## config.mk

```make
export PLATFORM = ihp-sg13g2
export DESIGN_NAME = queue_sync_flagged
export DESIGN_NICKNAME = d
export VERILOG_FILES = /design/src/rtl/queue_sync_flagged.sv
export SDC_FILE = /design/constraint.sdc
export NUM_CORES = 1
export LEC_CHECK = 0
export BUFFER_PORTS_ARGS = -buffer_cell sg13g2_buf_2
export CELL_PAD_IN_SITES_DETAIL_PLACEMENT = 0
export CELL_PAD_IN_SITES_GLOBAL_PLACEMENT = 1
export CORE_MARGIN = 24
export CORE_UTILIZATION = 52
export CTS_CLUSTER_DIAMETER = 30
export DETAILED_ROUTE_END_ITERATION = 7
export GPL_TIMING_DRIVEN = 0
export PLACE_DENSITY = 0.82
export SYNTH_ARGS = -nofsm -noshare
export SYNTH_HDL_FRONTEND = slang
export SYNTH_SLANG_ARGS = --single-unit
```

## constraint.sdc

```tcl
create_clock -name clk -period 1.86 [get_ports clk]
set_clock_uncertainty 0.1 [all_clocks]
set_input_delay 0.093 -clock clk [delete_from_list [all_inputs] [get_ports clk]]
set_output_delay 0.093 -clock clk [all_outputs]
set_load 0.01 [all_outputs]
```

## src/rtl/queue_sync_flagged.sv

```systemverilog
// queue_sync_flagged: single-clock first-word-fall-through FIFO for any depth >= 2.
// A registered fill count drives every status flag. Pointers wrap explicitly, so the
// depth does not have to be a power of two. A high-water mark and a synchronous flush
// are also provided. The REQ/ACK port names match the dual-clock queue.
module queue_sync_flagged #(
  parameter int BitWidth         = 32,
  parameter int BufferDepth      = 8,
  parameter int AlmostFullLevel  = BufferDepth - 1,
  parameter int AlmostEmptyLevel = 1,
  localparam int CW              = $clog2(BufferDepth + 1)
) (
  input  logic                clk,
  input  logic                rst,
  input  logic                flush,
  output logic                dInREQ,
  input  logic                dInACK,
  input  logic [BitWidth-1:0] dIN,
  output logic                dOutACK,
  input  logic                dOutREQ,
  output logic [BitWidth-1:0] dOUT,
  output logic                BufferFull,
  output logic                BufferEmpty,
  output logic                AlmostFull,
  output logic                AlmostEmpty,
  output logic [CW-1:0]       FillCount,
  output logic [CW-1:0]       HighWater
);

  localparam int PW = (BufferDepth > 1) ? $clog2(BufferDepth) : 1;
  localparam logic [PW-1:0] LastSlot = PW'(BufferDepth - 1);

  // Reject parameter sets that the pointer and flag logic cannot represent.
  generate
    if (BufferDepth < 2) begin : g_bad_depth
      $error("queue_sync_flagged: BufferDepth must be >= 2");
    end
    if (AlmostFullLevel < 1 || AlmostFullLevel > BufferDepth) begin : g_bad_afull
      $error("queue_sync_flagged: AlmostFullLevel must be in 1..BufferDepth");
    end
    if (AlmostEmptyLevel < 0 || AlmostEmptyLevel > BufferDepth - 1) begin : g_bad_aempty
      $error("queue_sync_flagged: AlmostEmptyLevel must be in 0..BufferDepth-1");
    end
  endgenerate

  logic [BitWidth-1:0] mem [BufferDepth];

  logic [PW-1:0] wptr_q, wptr_d;
  logic [PW-1:0] rptr_q, rptr_d;
  logic [CW-1:0] count_q, count_d;
  logic [CW-1:0] hw_q, hw_d;
  logic          wen, ren;

  // Decode the flags and handshakes from the registered count. When the queue is full,
  // wptr == rptr, so only the count can tell full from empty.
  always_comb begin
    BufferFull  = (count_q == CW'(BufferDepth));
    BufferEmpty = (count_q == '0);
    AlmostFull  = (count_q >= CW'(AlmostFullLevel));
    AlmostEmpty = (count_q <= CW'(AlmostEmptyLevel));
    dInREQ      = !BufferFull && !flush && !rst;
    dOutACK     = !BufferEmpty && !flush && !rst;
    wen         = dInREQ && dInACK;
    ren         = dOutACK && dOutREQ;
    dOUT        = dOutACK ? mem[rptr_q] : '0;
    FillCount   = count_q;
    HighWater   = hw_q;
  end

  // Compute the next pointer, count and high-water state. A reset or flush overrides
  // any transfer in the same cycle.
  always_comb begin
    wptr_d  = wptr_q;
    rptr_d  = rptr_q;
    count_d = count_q;
    hw_d    = hw_q;
    if (rst || flush) begin
      wptr_d  = '0;
      rptr_d  = '0;
      count_d = '0;
      hw_d    = '0;
    end else begin
      if (wen) begin
        wptr_d = (wptr_q == LastSlot) ? '0 : wptr_q + 1'b1;
      end
      if (ren) begin
        rptr_d = (rptr_q == LastSlot) ? '0 : rptr_q + 1'b1;
      end
      case ({wen, ren})
        2'b10:   count_d = count_q + 1'b1;
        2'b01:   count_d = count_q - 1'b1;
        default: count_d = count_q;
      endcase
      hw_d = (count_d > hw_q) ? count_d : hw_q;
    end
  end

  // Register the control state. Reset is synchronous.
  always_ff @(posedge clk) begin
    if (rst) begin
      wptr_q  <= '0;
      rptr_q  <= '0;
      count_q <= '0;
      hw_q    <= '0;
    end else begin
      wptr_q  <= wptr_d;
      rptr_q  <= rptr_d;
      count_q <= count_d;
      hw_q    <= hw_d;
    end
  end

  // Write into storage. The contents are never cleared. wen already excludes rst and flush.
  always_ff @(posedge clk) begin
    if (wen) begin
      mem[wptr_q] <= dIN;
    end
  end

endmodule
```

======== Word-level counts from Yosys, hierarchy flattened ========
Memories as Yosys holds them, arrays and structs flattened. A register that Yosys moved wholly into a read port is not among the register bits.
Cells that the tools add are included.
storage, ports and cells
  register bits after elaboration ......... 14
  RAM bits ................................ 256
  bits of input ports ..................... 37
  output and inout port bits .............. 46
  logic and storage cells ................. 39
  memories kept ........................... 1
memories
  name  words  width  rd ports  clocked after Yosys merged registers in  wr ports  RTL line  text
  mem   8      32     1         1                                        1         45        logic [BitWidth-1:0] mem [BufferDepth];
operators by class
  $add $sub $neg .......................... 4
  order comparisons ....................... 3
  equal/unequal tests ..................... 5
  muxes and demuxes ....................... 9
  reduce and logical (&&, ||, !) cells .... 13
operator list
  kind                                                             count
  two-way mux 32 bit                                               1
  two-way mux 3 bit                                                4
  case mux 4 bit (2 select lines)                                  1
  adder 3 x 1 -> 3 bit (second input constant)                     2
  == test 3 bit (second input constant)                            2
  logical AND 1 bit                                                6
  adder 4 x 1 -> 4 bit (second input constant)                     1
  == test 4 bit (second input constant)                            1
  >= comparator 4 x 3 -> 1 bit (second input constant)             1
  > comparator 4 bit                                               1
  less-or-equal comparator 4 x 1 -> 1 bit (second input constant)  1
  zero test 1 bit                                                  4
  zero test 4 bit                                                  1
  two-way mux 4 bit                                                1
  subtractor 4 x 1 -> 4 bit (second input constant)                1
  == test 2 x 1 -> 1 bit (second input constant)                   1
  == test 2 bit (second input constant)                            1
  two-way mux 1 bit                                                2
  OR reduction 2 bit                                               1
  logical OR 1 bit                                                 1

======== Logic depth before layout (Yosys ltp) ========
Gate-level depths: netlist (run 1).
  depth after elaboration ................. 9
  mapped depth ............................ 10
  mapped depth without buffers ............ 7

======== Worst setup path after synthesis (run 1) ========
OpenSTA, ideal clock, no wires.
  path kind ............................... reg2reg
  start point ............................. reg count_q[2], in the netlist FillCount[2]
  end point ............................... reg hw_q[1], in the netlist HighWater[1]
  setup time .............................. 0.121 ns
  data arrival time ....................... 1.320 ns
  data required time ...................... 1.639 ns
  slack ................................... 0.319 ns
  stages on the path, launching flop included .. 10
  path buffers ............................ 2
  clock period less this slack ............ 1.541 ns
  cell sequence ........................... dfrbpq_1 -> buf_16 -> or2_1 -> buf_4 -> a221oi_1 -> o21ai_1 -> a221oi_1 -> or3_1 -> a22oi_1 -> or3_1
between the ends
  cells in the longest elaborated chain, start to end .. 9
  elaborated cells on any way between the ends .. 17
  classes of those cells .................. 2 x add/sub; 1 x order compare; 3 x eq/ne; 2 x mux; 9 x reduce/logical
ends and longest elaborated chain
  what                                                            RTL line  text
  start: declaration                                              49        logic [CW-1:0] count_q, count_d;
  start signal: assignment                                        107       count_q <= count_d;
  == test 4 bit / zero test 4 bit (equally long branches)         56, 57
  zero test 1 bit, on equally long branches                       60, 61
  logical AND 1 bit, on equally long branches (2 in a row)        60, 61
  logical AND 1 bit, on equally long branches                     62, 63
  == test 2 x 1 -> 1 bit / == test 2 bit (equally long branches)  88        case ({wen, ren})
  case mux 4 bit (2 select lines) *                               88
  two-way mux 4 bit *                                             76        if (rst || flush) begin
  > comparator 4 bit                                              93        hw_d = (count_d > hw_q) ? count_d : hw_q;
  end signal: assignment                                          108       hw_q <= hw_d;
  end: declaration                                                50        logic [CW-1:0] hw_q, hw_d;
Mark *: on every way between the ends. The rest lies on a longest branch, timed or not. The select of a mux whose other input is x is not followed.
A chain may end at the register's enable or synchronous reset.

==> results of run 1 <==
-- power by group through the flow --
stage	registers, uW	logic (uW)	clock network [uW]
final	8320	687	12100
after global routing	8330	756	12400
after CTS	8320	663	12100
after detailed placement	8370	593	0
after global placement	8370	581	0
after floorplan	8340	483	0
-- layout make-up --
cell class | instances | area, sq um | area share
multi-input combinational | 542 | 9220 | 0.277
buffer | 96 | 927 | 0.0278
timing repair buffer | 162 | 2140 | 0.0644
clock buffer | 120 | 5270 | 0.158
clock inverter | 46 | 305 | 0.00915
tie | 273 | 1980 | 0.0595
sequential | 273 | 13400 | 0.402
inverter | 13 | 70.8 | 0.00213
-- registers in the layout, summed over array words and instances, names as in the netlist, named ones only --
name,flops
HighWater,4
wptr_q,3
FillCount,4
mem,256
rptr_q,3
-- layout by cell type (no fill, tap or decap), types with 2 or more instances in the layout --
cell | Yosys | layout
sg13g2_a22oi_1 | 3 | 3
sg13g2_nor3_2 | 4 | 4
sg13g2_dfrbpq_1 | 273 | 270
sg13g2_nor4_1 | 2 | 2
sg13g2_tiehi | 1 | 273
sg13g2_mux2_1 | 258 | 258
sg13g2_nand3_1 | 9 | 9
sg13g2_mux4_1 | 64 | 64
sg13g2_nor2b_1 | 34 | 34
sg13g2_and2_1 | 2 | 2
sg13g2_nand4_1 | 4 | 4
sg13g2_buf_2 | 26 | 97
sg13g2_buf_1 | 64 | 73
sg13g2_nand2_1 | 13 | 11
sg13g2_a21oi_1 | 44 | 39
sg13g2_buf_8 | 1 | 30
sg13g2_inv_1 | 13 | 33
sg13g2_or2_1 | 3 | 3
sg13g2_nand2b_1 | 5 | 5
sg13g2_a21o_1 | 2 | 2
sg13g2_dlygate4sd3_1 | 0 | 33
sg13g2_nand2_2 | 0 | 2
sg13g2_xor2_1 | 3 | 3
sg13g2_or3_1 | 6 | 6
sg13g2_o21ai_1 | 11 | 11
sg13g2_inv_2 | 0 | 24
sg13g2_buf_16 | 1 | 116
sg13g2_a221oi_1 | 6 | 6
sg13g2_nor2_1 | 55 | 49
sg13g2_buf_4 | 8 | 29
sg13g2_xnor2_1 | 2 | 2
sg13g2_a21oi_2 | 3 | 8
sg13g2_nand3b_1 | 2 | 2
sg13g2_nor2_2 | 4 | 10
sg13g2_dfrbpq_2 | 0 | 3
sg13g2_inv_4 | 0 | 2
-- per-stage QoR --
stage	util	setup WS (ns)	TNS (ns)
final	0.755	0.0683	0
after global routing	0.755	-0.0279	-0.0483
after CTS	0.747	0.000112	0
after detailed placement	0.597	-0.464	-61.94
after global placement	0.588	-0.0893	-0.171
after floorplan	-	0.319	0
-- timing repair --
item,4_1_cts,5_1_grt
resized for setup,103,43
hold buffers,33,0
setup buffers,12,12
endpoints found under the setup margin,238,214
pin swaps,5,8
endpoints found under the hold margin,260,0
-- cells by family (layout without fill, tap and decap cells) --
family	after synthesis	after routing
other cells	1	273
simple gates	146	146
compound gates	69	69
mux	322	322
buf+inv	113	437
flops	273	273
xor+xnor	5	5
-- path summary, 6_finish.rpt --
kind                startpoint  slack, ns  depth (start not counted)           end
setup / recovery          flop       0.07                          7      dOUT[12]
hold reg to reg      wptr_q[0]       0.21                          2     wptr_q[0]
setup reg to reg  FillCount[1]       0.07                         10    mem[2][30]
hold / removal           flush       0.03                          5  HighWater[0]
-- metal layers --
metal	vias to the layer above	share of wire
Metal3	93	0.44
Metal2	4017	0.55
Metal4	0	0.014
Metal5	-	0
Metal1	4500	-
-- worst max-delay path: cells and delay by family (launching register included) --
| kind | cells | cell delay (ns) |
|---|---|---|
| buf+inv | 4 | 0.51 |
| mux | 1 | 0.27 |
| simple gates | 1 | 0.07 |
| compound gates | 1 | 0.11 |
| flops | 1 | 0.23 |
==> impl_summary.txt, run 1 <==
----------------------------------------------------
[Placed design]
  Count of port buffers added during placement ... just under 50
  Placement Cell Area ... 0.0263 sq mm
  Placed Instances ... 1306
  Final weighted congestion in routability-driven placement ... 0.499
  Total half-perimeter wirelength after legalization and detailed placement ... 32.6 mm

[Floorplan]
  Number of core rows ... 55
  Initial standard-cell utilization of the core ... 0.533
  Area inside the core boundary ... 0.0441 sq mm
  Number of top-level pins ... 83
  X dimension of the die ... about 260 um
  Die height ... 261 um
  DIE AREA ... 0.0679 sq mm
  Taps Inserted ... 0

[Setup path]
  Critical path endpoint category ... output pin
  Critical path class ... flop to output pin
  Type of element launching the critical path ... flop
  Slowest cell on crit path ... sg13g2_mux4_1
  Worst Path Required ... between 1.5 and 2 ns
  Series of cell instances along the critical path ... buf_8 -> buf_2 -> buf_8 -> mux4_1 -> a21oi_2 -> nor2_2 -> buf_2
  CP max FO ... 8
  Worst Path Arrival ... 1.60 ns
  Crit-path max cell delay ... between 0.2 and 0.3 ns

[Timing]
  Pins over their fanout limit ... 1
  Timing-limited maximum frequency ... ~560 MHz
  Final setup vio count ... 0
  Ratio of final minimum period to clock period ... 0.963
  Number of hold violations in the final report ... 0
  Number of pins with negative max-slew slack in the final report ... 0
  Worst slew pin tran ... 0.318 ns
  Tmin final ... 1.79 ns
  Worst-case headroom to the max-slew limit ... 0.873
  Final-layout worst hold slack ... 0.0342 ns

[Global route]
  Maximum number of pins on one net before global-route repair ... 17
  Number of antenna violations at the first check in global routing ... 0
  Metal4 track utilization from global routing ... 0.00234
  Total global-route track usage ... 0.0921
  Remaining global-route overflow ... 0
  GR Metal2 Demand/Resource ... 0.230
  Metal3 track demand over resource in global routing ... 0.145
  Vias in the first global route ... 9421
  Layer with the highest usage after global routing ... Metal2
  First-pass GRT wire length ... 71.8 mm

[Detailed routing]
  Detailed-route wire length ... roughly 47 mm
  Pre-antenna DRT Iters ... 4
  Number of design-rule violations left by the first detailed-router iteration ... ~380
  Wl on Metal2 ... 26.1 mm
  Vias ... around 8600
  Metal4 Routed Length ... between 600 and 700 um
  Antenna-violating nets left ... 0
  DRC violations left ... 0
  Average detailed-routed wire length per instance ... around 31 um
  Metal3 routed wirelength ... slightly above 20 mm
  Post-DR vias/cell ... 5.65

[Synth]
  Area share of xor/xnor cells in the synthesized design ... 0.00309
  Prevailing post-synth register cell ... sg13g2_dfrbpq_1
  Number of warnings reported in the yosys synthesis log ... 1
  Flip-flop and latch count after synthesis ... 273
  Avg Inst Size Synth ... 25.3 sq um
  Post-synthesis mux area share ... 0.303
  Largest family of logic cells by synthesized area ... multiplexers
  Netlist Area Pre-Place ... 0.0235 sq mm
  Cell types with the largest area share after synthesis ... sg13g2_dfrbpq_1, sg13g2_mux2_1, sg13g2_mux4_1, sg13g2_buf_1, sg13g2_nor2_1
  Simple-gate portion of the synthesized area ... 0.0547
  Complex-gate fraction of the synthesized area ... 0.0293
  Synth unique cells ... 34
  Synth area leader ... sg13g2_dfrbpq_1
  Share of the yosys chip area belonging to registers ... 0.569
  Commonest cells in the netlist ... sg13g2_dfrbpq_1, sg13g2_mux2_1, sg13g2_buf_1, sg13g2_mux4_1, sg13g2_nor2_1
  Synthesized instance count ... between 900 and 1000
  Most repeated cell in the gate-level netlist after synthesis ... sg13g2_dfrbpq_1
  Fraction of synthesized cell area taken by the top area cell type ... 0.569

[Worst hold path]
  Type of the worst min-delay path ... input port to flop

[Final layout]
  Non-filler instance count after layout ... 1525
  Layout cell share with drive strength beyond 1 ... 0.213
  Total inserted antenna cells ... 0
  Fillers ... roughly 1600
  Area added between synthesis and finish ... 41.7%
  Post-layout instance area ... 0.0333 sq mm
  Nets ... 1496

[Clock network]
  Longest Clk Path Bufs ... 3
  TritonCTS Buffers ... approximately 100
  Clock network latency to the later pin of the worst-skew pair ... 0.40 ns
  Clock Sink Count ... 273
  Clock-pin slew on the worst setup and hold paths ... ~0.02 ns
  Maximum level of the CTS H-tree ... 4
  CTS tree ... done
  Cell at the root of the clock tree ... sg13g2_buf_8

[Pwr]
  Power per cell area ... between 600 and 700 mW/mm^2
  Internal power consumption ... 17700 uW
  Static leakage power ... roughly 1 uW
  Part of the total power dissipated in sequential elements ... 0.394
  Clock share of power ... 0.574
  Power dissipated by switching net loads ... ~3400 uW
  Sum of internal, switching and leakage power ... 21100 uW
  Switching portion of total power ... 0.161
  Peak supply drop ... between 30 and 40 mV
  Combinational cell fraction of total power ... 0.032

[Flow run]
  Max-capacitance violation count ... 0

[Run status]
  Violations in the final reports ... max-fanout violations
  Status ... finished, violations left

----------------------------------------------------
No activity file was read; power rests on OpenSTA's default activity.
==> run 2, diff against run 1 <==
--- a/config.mk
+++ b/config.mk
@@ -8,12 +8,12 @@
 export BUFFER_PORTS_ARGS = -buffer_cell sg13g2_buf_2
 export CELL_PAD_IN_SITES_DETAIL_PLACEMENT = 0
 export CELL_PAD_IN_SITES_GLOBAL_PLACEMENT = 1
-export CORE_MARGIN = 24
+export CORE_MARGIN = 20
 export CORE_UTILIZATION = 52
 export CTS_CLUSTER_DIAMETER = 30
 export DETAILED_ROUTE_END_ITERATION = 7
 export GPL_TIMING_DRIVEN = 0
-export PLACE_DENSITY = 0.82
+export PLACE_DENSITY_LB_ADDON = 0.1
 export SYNTH_ARGS = -nofsm -noshare
 export SYNTH_HDL_FRONTEND = slang
 export SYNTH_SLANG_ARGS = --single-unit
==> run 2 against run 1 <==
Effect of this change:
- the flow still finishes with violations (max-fanout violations)
- critical path depth grew 5
- clock power shrank 12%
- sequential power is essentially flat
==> impl_summary.txt, run 2 (same netlist as run 1, synthesis figures left out) <==
----------------------------------------------------
[Timing]
  Pins over their fanout limit ... 1 (unchanged)
  Number of pins with negative max-slew slack in the final report ... 0 (unchanged)
  Worst slew pin tran ... 0.286 ns (-0.0318 ns)
  Worst-case headroom to the max-slew limit ... 0.886 (+0.0127)
  Setup TNS after final layout ... 0 ns (unchanged)
  Number of hold violations in the final report ... 0 (unchanged)
  Ratio of final minimum period to clock period ... 0.969 (+0.00526)
  Setup repair after global routing missed its margin ... yes
  Timing-limited maximum frequency ... 555 MHz (-0.54%)
  Tmin final ... 1.80 ns (+0.00978 ns)
  Final setup vio count ... 0 (unchanged)

[Pwr]
  Switching portion of total power ... 0.160 (-0.000225)
  Sum of internal, switching and leakage power ... 19700 uW (-6.8%)
  Part of the total power dissipated in sequential elements ... 0.422 (+0.028)
  Clock share of power ... 0.543 (-0.031)
  Static leakage power ... 1.04 uW (+1.9%)
  Power per cell area ... 606 mW/mm^2 (-4.4%)
  Combinational cell fraction of total power ... 0.034 (+0.002)
  Power dissipated by switching net loads ... 3160 uW (-6.9%)
  Internal power consumption ... 16500 uW (-6.7%)
  Peak supply drop ... 12.6 mV (-59%)

[Clock network]
  Clock network latency to the later pin of the worst-skew pair ... 0.39 ns (about the same)
  Cell at the root of the clock tree ... sg13g2_buf_8
  CTS tree ... done
  TritonCTS Buffers ... 96 (-2.0%)
  Maximum level of the CTS H-tree ... 4 (unchanged)
  Clock Sink Count ... 273 (unchanged)
  Longest Clk Path Bufs ... 3 (unchanged)
  Clock-pin slew on the worst setup and hold paths ... 0.02 ns (about the same)

[Final layout]
  Post-layout instance area ... 0.0325 sq mm (-2.5%)
  Total inserted antenna cells ... 0 (unchanged)
  Leading cell type in the layout, fill and taps excluded ... sg13g2_tiehi
  Layout cell share with drive strength beyond 1 ... 0.197 (-0.0159)
  Max reg flops ... 256 (unchanged)
  Most frequent cells in the layout ... sg13g2_tiehi, sg13g2_dfrbpq_1, sg13g2_mux2_1, sg13g2_buf_2, sg13g2_buf_16
  Nets ... 1494 (-0.13%)
  Area added between synthesis and finish ... 38.2%
  Largest register by flop count ... mem
  Non-filler instance count after layout ... 1511 (-0.92%)

[Floorplan]
  DIE AREA ... 0.0638 sq mm (-6.0%)
  Die height ... 253 um (-3.1%)
  X dimension of the die ... 253 um (-3.1%)
  Number of top-level pins ... 83 (unchanged)
  Taps Inserted ... 0 (unchanged)
  Number of core rows ... 55 (unchanged)
  Area inside the core boundary ... 0.0441 sq mm (unchanged)
  Initial standard-cell utilization of the core ... 0.533 (unchanged)

[Detailed routing]
  DRC violations left ... 0 (unchanged)
  Detailed-route wire length ... 46.2 mm (-2.7%)
  Antenna-violating nets left ... 0 (unchanged)
  Average detailed-routed wire length per instance ... 30.6 um (-1.8%)
  Vias ... 8462 (-1.7%)
  Post-DR vias/cell ... 5.60 (-0.81%)
  Number of design-rule violations left by the first detailed-router iteration ... 272 (-29%)
  Pre-antenna DRT Iters ... 4 (unchanged)

[Global route]
  Remaining global-route overflow ... 0 (unchanged)
  Metal3 track demand over resource in global routing ... 0.155 (+0.0102)
  Maximum number of pins on one net before global-route repair ... 17 (unchanged)
  Number of antenna violations at the first check in global routing ... 0 (unchanged)
  First-pass GRT wire length ... 69.5 mm (-3.3%)
  Total global-route track usage ... 0.0946 (+0.00254)
  Metal4 track utilization from global routing ... 0.000406 (-0.00193)
  Layer with the highest usage after global routing ... Metal2
  GR Metal2 Demand/Resource ... 0.231 (+0.000744)
  Vias in the first global route ... 9308 (-1.2%)

[Setup path]
  Worst Path Arrival ... 1.98 ns (+0.38 ns)
  Worst Path Required ... 2.04 ns (+0.37 ns)
  Critical path endpoint category ... flop
  CP max FO ... 8 (unchanged)
  Critical path class ... flop to flop
  Type of element launching the critical path ... flop

[Flow run]
  Max-capacitance violation count ... 0 (unchanged)

[Run status]
  Violations in the final reports ... max-fanout violations
  Status ... finished, violations left

[Placed design]
  Final weighted congestion in routability-driven placement ... 0.508 (+1.8%)
  Placed Instances ... 1306 (unchanged)
  Total half-perimeter wirelength after legalization and detailed placement ... 32.4 mm (-0.62%)
  Count of port buffers added during placement ... 49 (unchanged)
  Placement Cell Area ... 0.0263 sq mm (unchanged)

[Worst hold path]
  Type of the worst min-delay path ... input port to flop

----------------------------------------------------
[run 2: changes by cell type in the layout (fill, tap and decap cells not counted), moves of 3 or more]
cell	before	now
sg13g2_buf_16	116	97
sg13g2_inv_2	24	18
sg13g2_buf_2	97	102
sg13g2_buf_4	29	24
sg13g2_inv_1	33	38
sg13g2_a21oi_1	39	43
sg13g2_a21oi_2	8	4
sg13g2_buf_8	30	34
sg13g2_nor2_1	49	52
sg13g2_nor2_2	10	7
[run 2: what timing repair did]
action                                 in CTS  in global routing
setup endpoints to repair                 227                216
setup buffers                              15                 10
resized for setup                          94                 31
endpoints found under the hold margin     260                  8
hold buffers                               32                  1
pin swaps                                   6                  9
[run 2: routing by layer]
layer   up-vias  wire length [um]  part of all wire
Metal5        -                 0                 0
Metal3       90             20900              0.45
Metal4        0               604             0.013
Metal1     4469                 -                 -
Metal2     3903             24700              0.53
[run 2: path summary, 6_finish.rpt]
kind | from | end | slack (ns) | cells past startpoint
setup / recovery | FillCount[2] | mem[1][20] | 0.06 | 12
hold / removal | rst | HighWater[1] | 0.05 | 5
setup reg to reg | FillCount[2] | mem[1][20] | 0.06 | 12
hold reg to reg | wptr_q[0] | wptr_q[0] | 0.19 | 2
[run 2: layout make-up]
| type | count | area (sq um) |
|---|---|---|
| sequential | 273 | 13400 |
| fill | 1696 | 11600 |
| multi-input combinational | 542 | 9190 |
| clock buffer | 105 | 4570 |
| timing repair buffer | 162 | 2060 |
| tie | 273 | 1980 |
| buffer | 96 | 918 |
| clock inverter | 47 | 310 |
| inverter | 13 | 70.8 |
[run 2: metrics by stage]
step	hold WS [ns]	util	setup slack, ns
floorplan	0.171	-	0.319
global placement	0.186	0.588	-0.0881
detailed placement	0.193	0.597	-0.390
CTS	-0.110	0.730	-0.00203
global route	0.0450	0.736	-0.0263
finish	0.0548	0.736	0.0585
[run 2: power groups by stage]
stage	Clock (uW)	Sequential [uW]	Combinational, uW
after detailed placement	0	8370	595
after global routing	11000	8330	734
after floorplan	0	8340	483
after CTS	10700	8320	654
final	10700	8320	670
after global placement	0	8370	581
[run 2: worst max-delay path, cell delays in order, from the launching register on]
cell	delay [ns]
sg13g2_dfrbpq_1	0.22
sg13g2_buf_16	0.09
sg13g2_buf_2	0.12
sg13g2_nor3_2	0.08
sg13g2_a21oi_2	0.09
sg13g2_nand2_2	0.08
sg13g2_nor2_2	0.14
sg13g2_buf_1	0.11
sg13g2_nand3_1	0.11
sg13g2_buf_4	0.12
sg13g2_buf_2	0.10
sg13g2_buf_2	0.16
sg13g2_mux2_1	0.17
==> run 3, diff against run 2 <==
--- a/config.mk
+++ b/config.mk
@@ -13,7 +13,8 @@
 export CTS_CLUSTER_DIAMETER = 30
 export DETAILED_ROUTE_END_ITERATION = 7
 export GPL_TIMING_DRIVEN = 0
-export PLACE_DENSITY_LB_ADDON = 0.1
+export PLACE_DENSITY = 0.94
+export RECOVER_POWER = 25
 export SYNTH_ARGS = -nofsm -noshare
 export SYNTH_HDL_FRONTEND = slang
 export SYNTH_SLANG_ARGS = --single-unit
==> run 3 against run 2 <==
Effect of this change:
- the flow still finishes with violations (max-fanout violations)
- final cell count grew 0.33%
- via count grew 8.5%
- worst hold slack lost 0.035 ns
- critical path type unchanged
- largest power group unchanged
==> impl_summary.txt, run 3 (same netlist as run 1, synthesis figures left out) <==
----------------------------------------------------
[Run status]
  Status ... finished, violations left
  Violations in the final reports ... max-fanout violations

[Flow run]
  Max-capacitance violation count ... 0 (unchanged)

[Final layout]
  Area added between synthesis and finish ... 39.0%
  Leading cell type in the layout, fill and taps excluded ... sg13g2_tiehi
  Most frequent cells in the layout ... sg13g2_tiehi, sg13g2_dfrbpq_1, sg13g2_mux2_1, sg13g2_buf_16, sg13g2_buf_1
  Largest register by flop count ... mem
  Sequential standard cell area ... 0.0134 sq mm (about the same)
  Combined area of the multi-input logic cells ... 0.00920 sq mm (about the same)
  Fillers ... 1549 (-8.7%)
  Layout cell share with drive strength beyond 1 ... 0.203 (+0.00529)
  Total inserted antenna cells ... 0 (unchanged)
  Max reg flops ... 256 (unchanged)
  Nets ... 1499 (+0.33%)

[Detailed routing]
  DRC violations left ... 0 (unchanged)
  Vias ... 9180 (+8.5%)
  Pre-antenna DRT Iters ... 4 (unchanged)
  Post-DR vias/cell ... 6.06 (+8.1%)
  Metal3 routed wirelength ... 21.1 mm (+0.84%)
  Average detailed-routed wire length per instance ... 34.7 um (+13%)
  Number of design-rule violations left by the first detailed-router iteration ... 535 (+97%)
  Antenna-violating nets left ... 0 (unchanged)
  Detailed-route wire length ... 52.5 mm (+14%)
  Metal4 Routed Length ... 1.96 mm (+220%)
  Wl on Metal2 ... 29.5 mm (+20%)

[Clock network]
  TritonCTS Buffers ... 94 (-2.1%)
  Clock Sink Count ... 273 (unchanged)
  Cell at the root of the clock tree ... sg13g2_buf_8
  Longest Clk Path Bufs ... 3 (unchanged)
  Clock network latency to the later pin of the worst-skew pair ... 0.41 ns (+0.02 ns)
  CTS tree ... done
  Clock-pin slew on the worst setup and hold paths ... 0.02 ns (about the same)
  Maximum level of the CTS H-tree ... 4 (unchanged)

[Global route]
  First-pass GRT wire length ... 77.8 mm (+12%)
  Total global-route track usage ... 0.106 (+0.0115)
  Vias in the first global route ... 9741 (+4.7%)
  Maximum number of pins on one net before global-route repair ... 17 (unchanged)
  Remaining global-route overflow ... 0 (unchanged)
  Number of antenna violations at the first check in global routing ... 0 (unchanged)

[Pwr]
  Sum of internal, switching and leakage power ... 20100 uW (+2.3%)
  Combinational cell fraction of total power ... 0.035 (about the same)
  Power per cell area ... 616 mW/mm^2 (+1.6%)
  Part of the total power dissipated in sequential elements ... 0.414 (-0.008)
  Power dissipated by switching net loads ... 3360 uW (+6.3%)
  Switching portion of total power ... 0.167 (+0.00638)
  Internal power consumption ... 16800 uW (+1.5%)
  Clock share of power ... 0.551 (+0.008)
  Peak supply drop ... 5.74 mV (-54%)
  Static leakage power ... 1.06 uW (+1.9%)

[Floorplan]
  Area inside the core boundary ... 0.0441 sq mm (unchanged)
  Initial standard-cell utilization of the core ... 0.533 (unchanged)
  Die height ... 253 um (unchanged)
  X dimension of the die ... 253 um (unchanged)
  Number of top-level pins ... 83 (unchanged)
  Taps Inserted ... 0 (unchanged)
  DIE AREA ... 0.0638 sq mm (unchanged)
  Number of core rows ... 55 (unchanged)

[Timing]
  Worst slew pin tran ... 0.297 ns (+0.0104 ns)
  Timing-limited maximum frequency ... 556 MHz (+0.20%)
  Number of hold violations in the final report ... 0 (unchanged)
  Final setup vio count ... 0 (unchanged)
  Tmin final ... 1.80 ns (-0.00357 ns)
  Setup TNS after final layout ... 0 ns (unchanged)
  Number of pins with negative max-slew slack in the final report ... 0 (unchanged)
  Ratio of final minimum period to clock period ... 0.967 (-0.00192)
  Worst-case headroom to the max-slew limit ... 0.882 (-0.00415)
  Pins over their fanout limit ... 1 (unchanged)

[Setup path]
  CP max FO ... 8 (unchanged)
  Critical path endpoint category ... flop
  Worst Path Arrival ... 1.97 ns (about the same)
  Type of element launching the critical path ... flop
  Critical path class ... flop to flop
  Worst Path Required ... 2.04 ns (about the same)

[Worst hold path]
  Type of the worst min-delay path ... input port to flop

[Placed design]
  Total half-perimeter wirelength after legalization and detailed placement ... 32.8 mm (+1.2%)
  Final weighted congestion in routability-driven placement ... 0.519 (+2.2%)
  Count of port buffers added during placement ... 49 (unchanged)

----------------------------------------------------
run 3: worst max-delay path, stage by stage (launching register included):
cell	delay, ns
sg13g2_dfrbpq_1	0.18
sg13g2_buf_1	0.10
sg13g2_buf_4	0.11
sg13g2_a21oi_2	0.13
sg13g2_nand2_2	0.09
sg13g2_nor2_2	0.13
sg13g2_nand2_2	0.11
sg13g2_nor2_2	0.16
sg13g2_buf_1	0.11
sg13g2_buf_1	0.08
sg13g2_buf_1	0.07
sg13g2_buf_1	0.06
sg13g2_buf_1	0.07
sg13g2_mux2_1	0.16
run 3: path summary, 6_finish.rpt:
kind | from | to | slack [ns] | cells past startpoint
hold reg to reg | mem[4][9] | mem[4][9] | 0.21 | 1
setup / recovery | FillCount[3] | mem[7][31] | 0.06 | 13
hold / removal | flush | HighWater[0] | 0.02 | 5
setup reg to reg | FillCount[3] | mem[7][31] | 0.06 | 13
run 3: metal layers:
metal   GRT usage  up-vias  part of all wire
Metal1          -     4483                 -
Metal2      0.283     4422              0.56
Metal3      0.151      275              0.40
Metal4    0.00507        0             0.037
Metal5          0        -                 0
run 3: power by group through the flow:
stage | clock (uW) | sequential [uW] | combinational (uW)
after global routing | 11400 | 8350 | 770
after CTS | 11000 | 8320 | 666
after floorplan | 0 | 8340 | 483
after detailed placement | 0 | 8370 | 592
after global placement | 0 | 8360 | 574
final | 11100 | 8330 | 714
run 3: per-stage QoR:
step / hold slack, ns / std cells / setup slack [ns] / util / cell area, sq um
2_1_floorplan: 0.171 / 1201 / 0.319 / - / 25500
3_3_place_gp: 0.188 / 1250 / -0.0160 / 0.588 / 25900
3_5_place_dp: 0.196 / 1306 / -0.364 / 0.597 / 26300
4_1_cts: 0.00386 / 1508 / 0.00257 / 0.736 / 32500
5_1_grt: 0.0495 / 1516 / -0.0742 / 0.741 / 32700
6_report: 0.0193 / 1516 / 0.0621 / 0.741 / 32700
run 3: timing repair:
action	CTS	global route
endpoints found under the setup margin	238	225
endpoints found under the hold margin	261	0
hold buffers	34	0
pin swaps	7	7
setup buffers	20	9
resized for setup	109	29
run 3: area by class of cell:
| class | count | area share |
|---|---|---|
| Buffer | 97 | 0.0287 |
| Inverter | 13 | 0.00217 |
| Sequential cell | 273 | 0.409 |
| Timing Repair Buffer | 168 | 0.0642 |
| Tie cell | 273 | 0.0606 |
| Clock buffer | 110 | 0.144 |
| Multi-Input combinational cell | 542 | 0.282 |
| Clock inverter | 40 | 0.00922 |
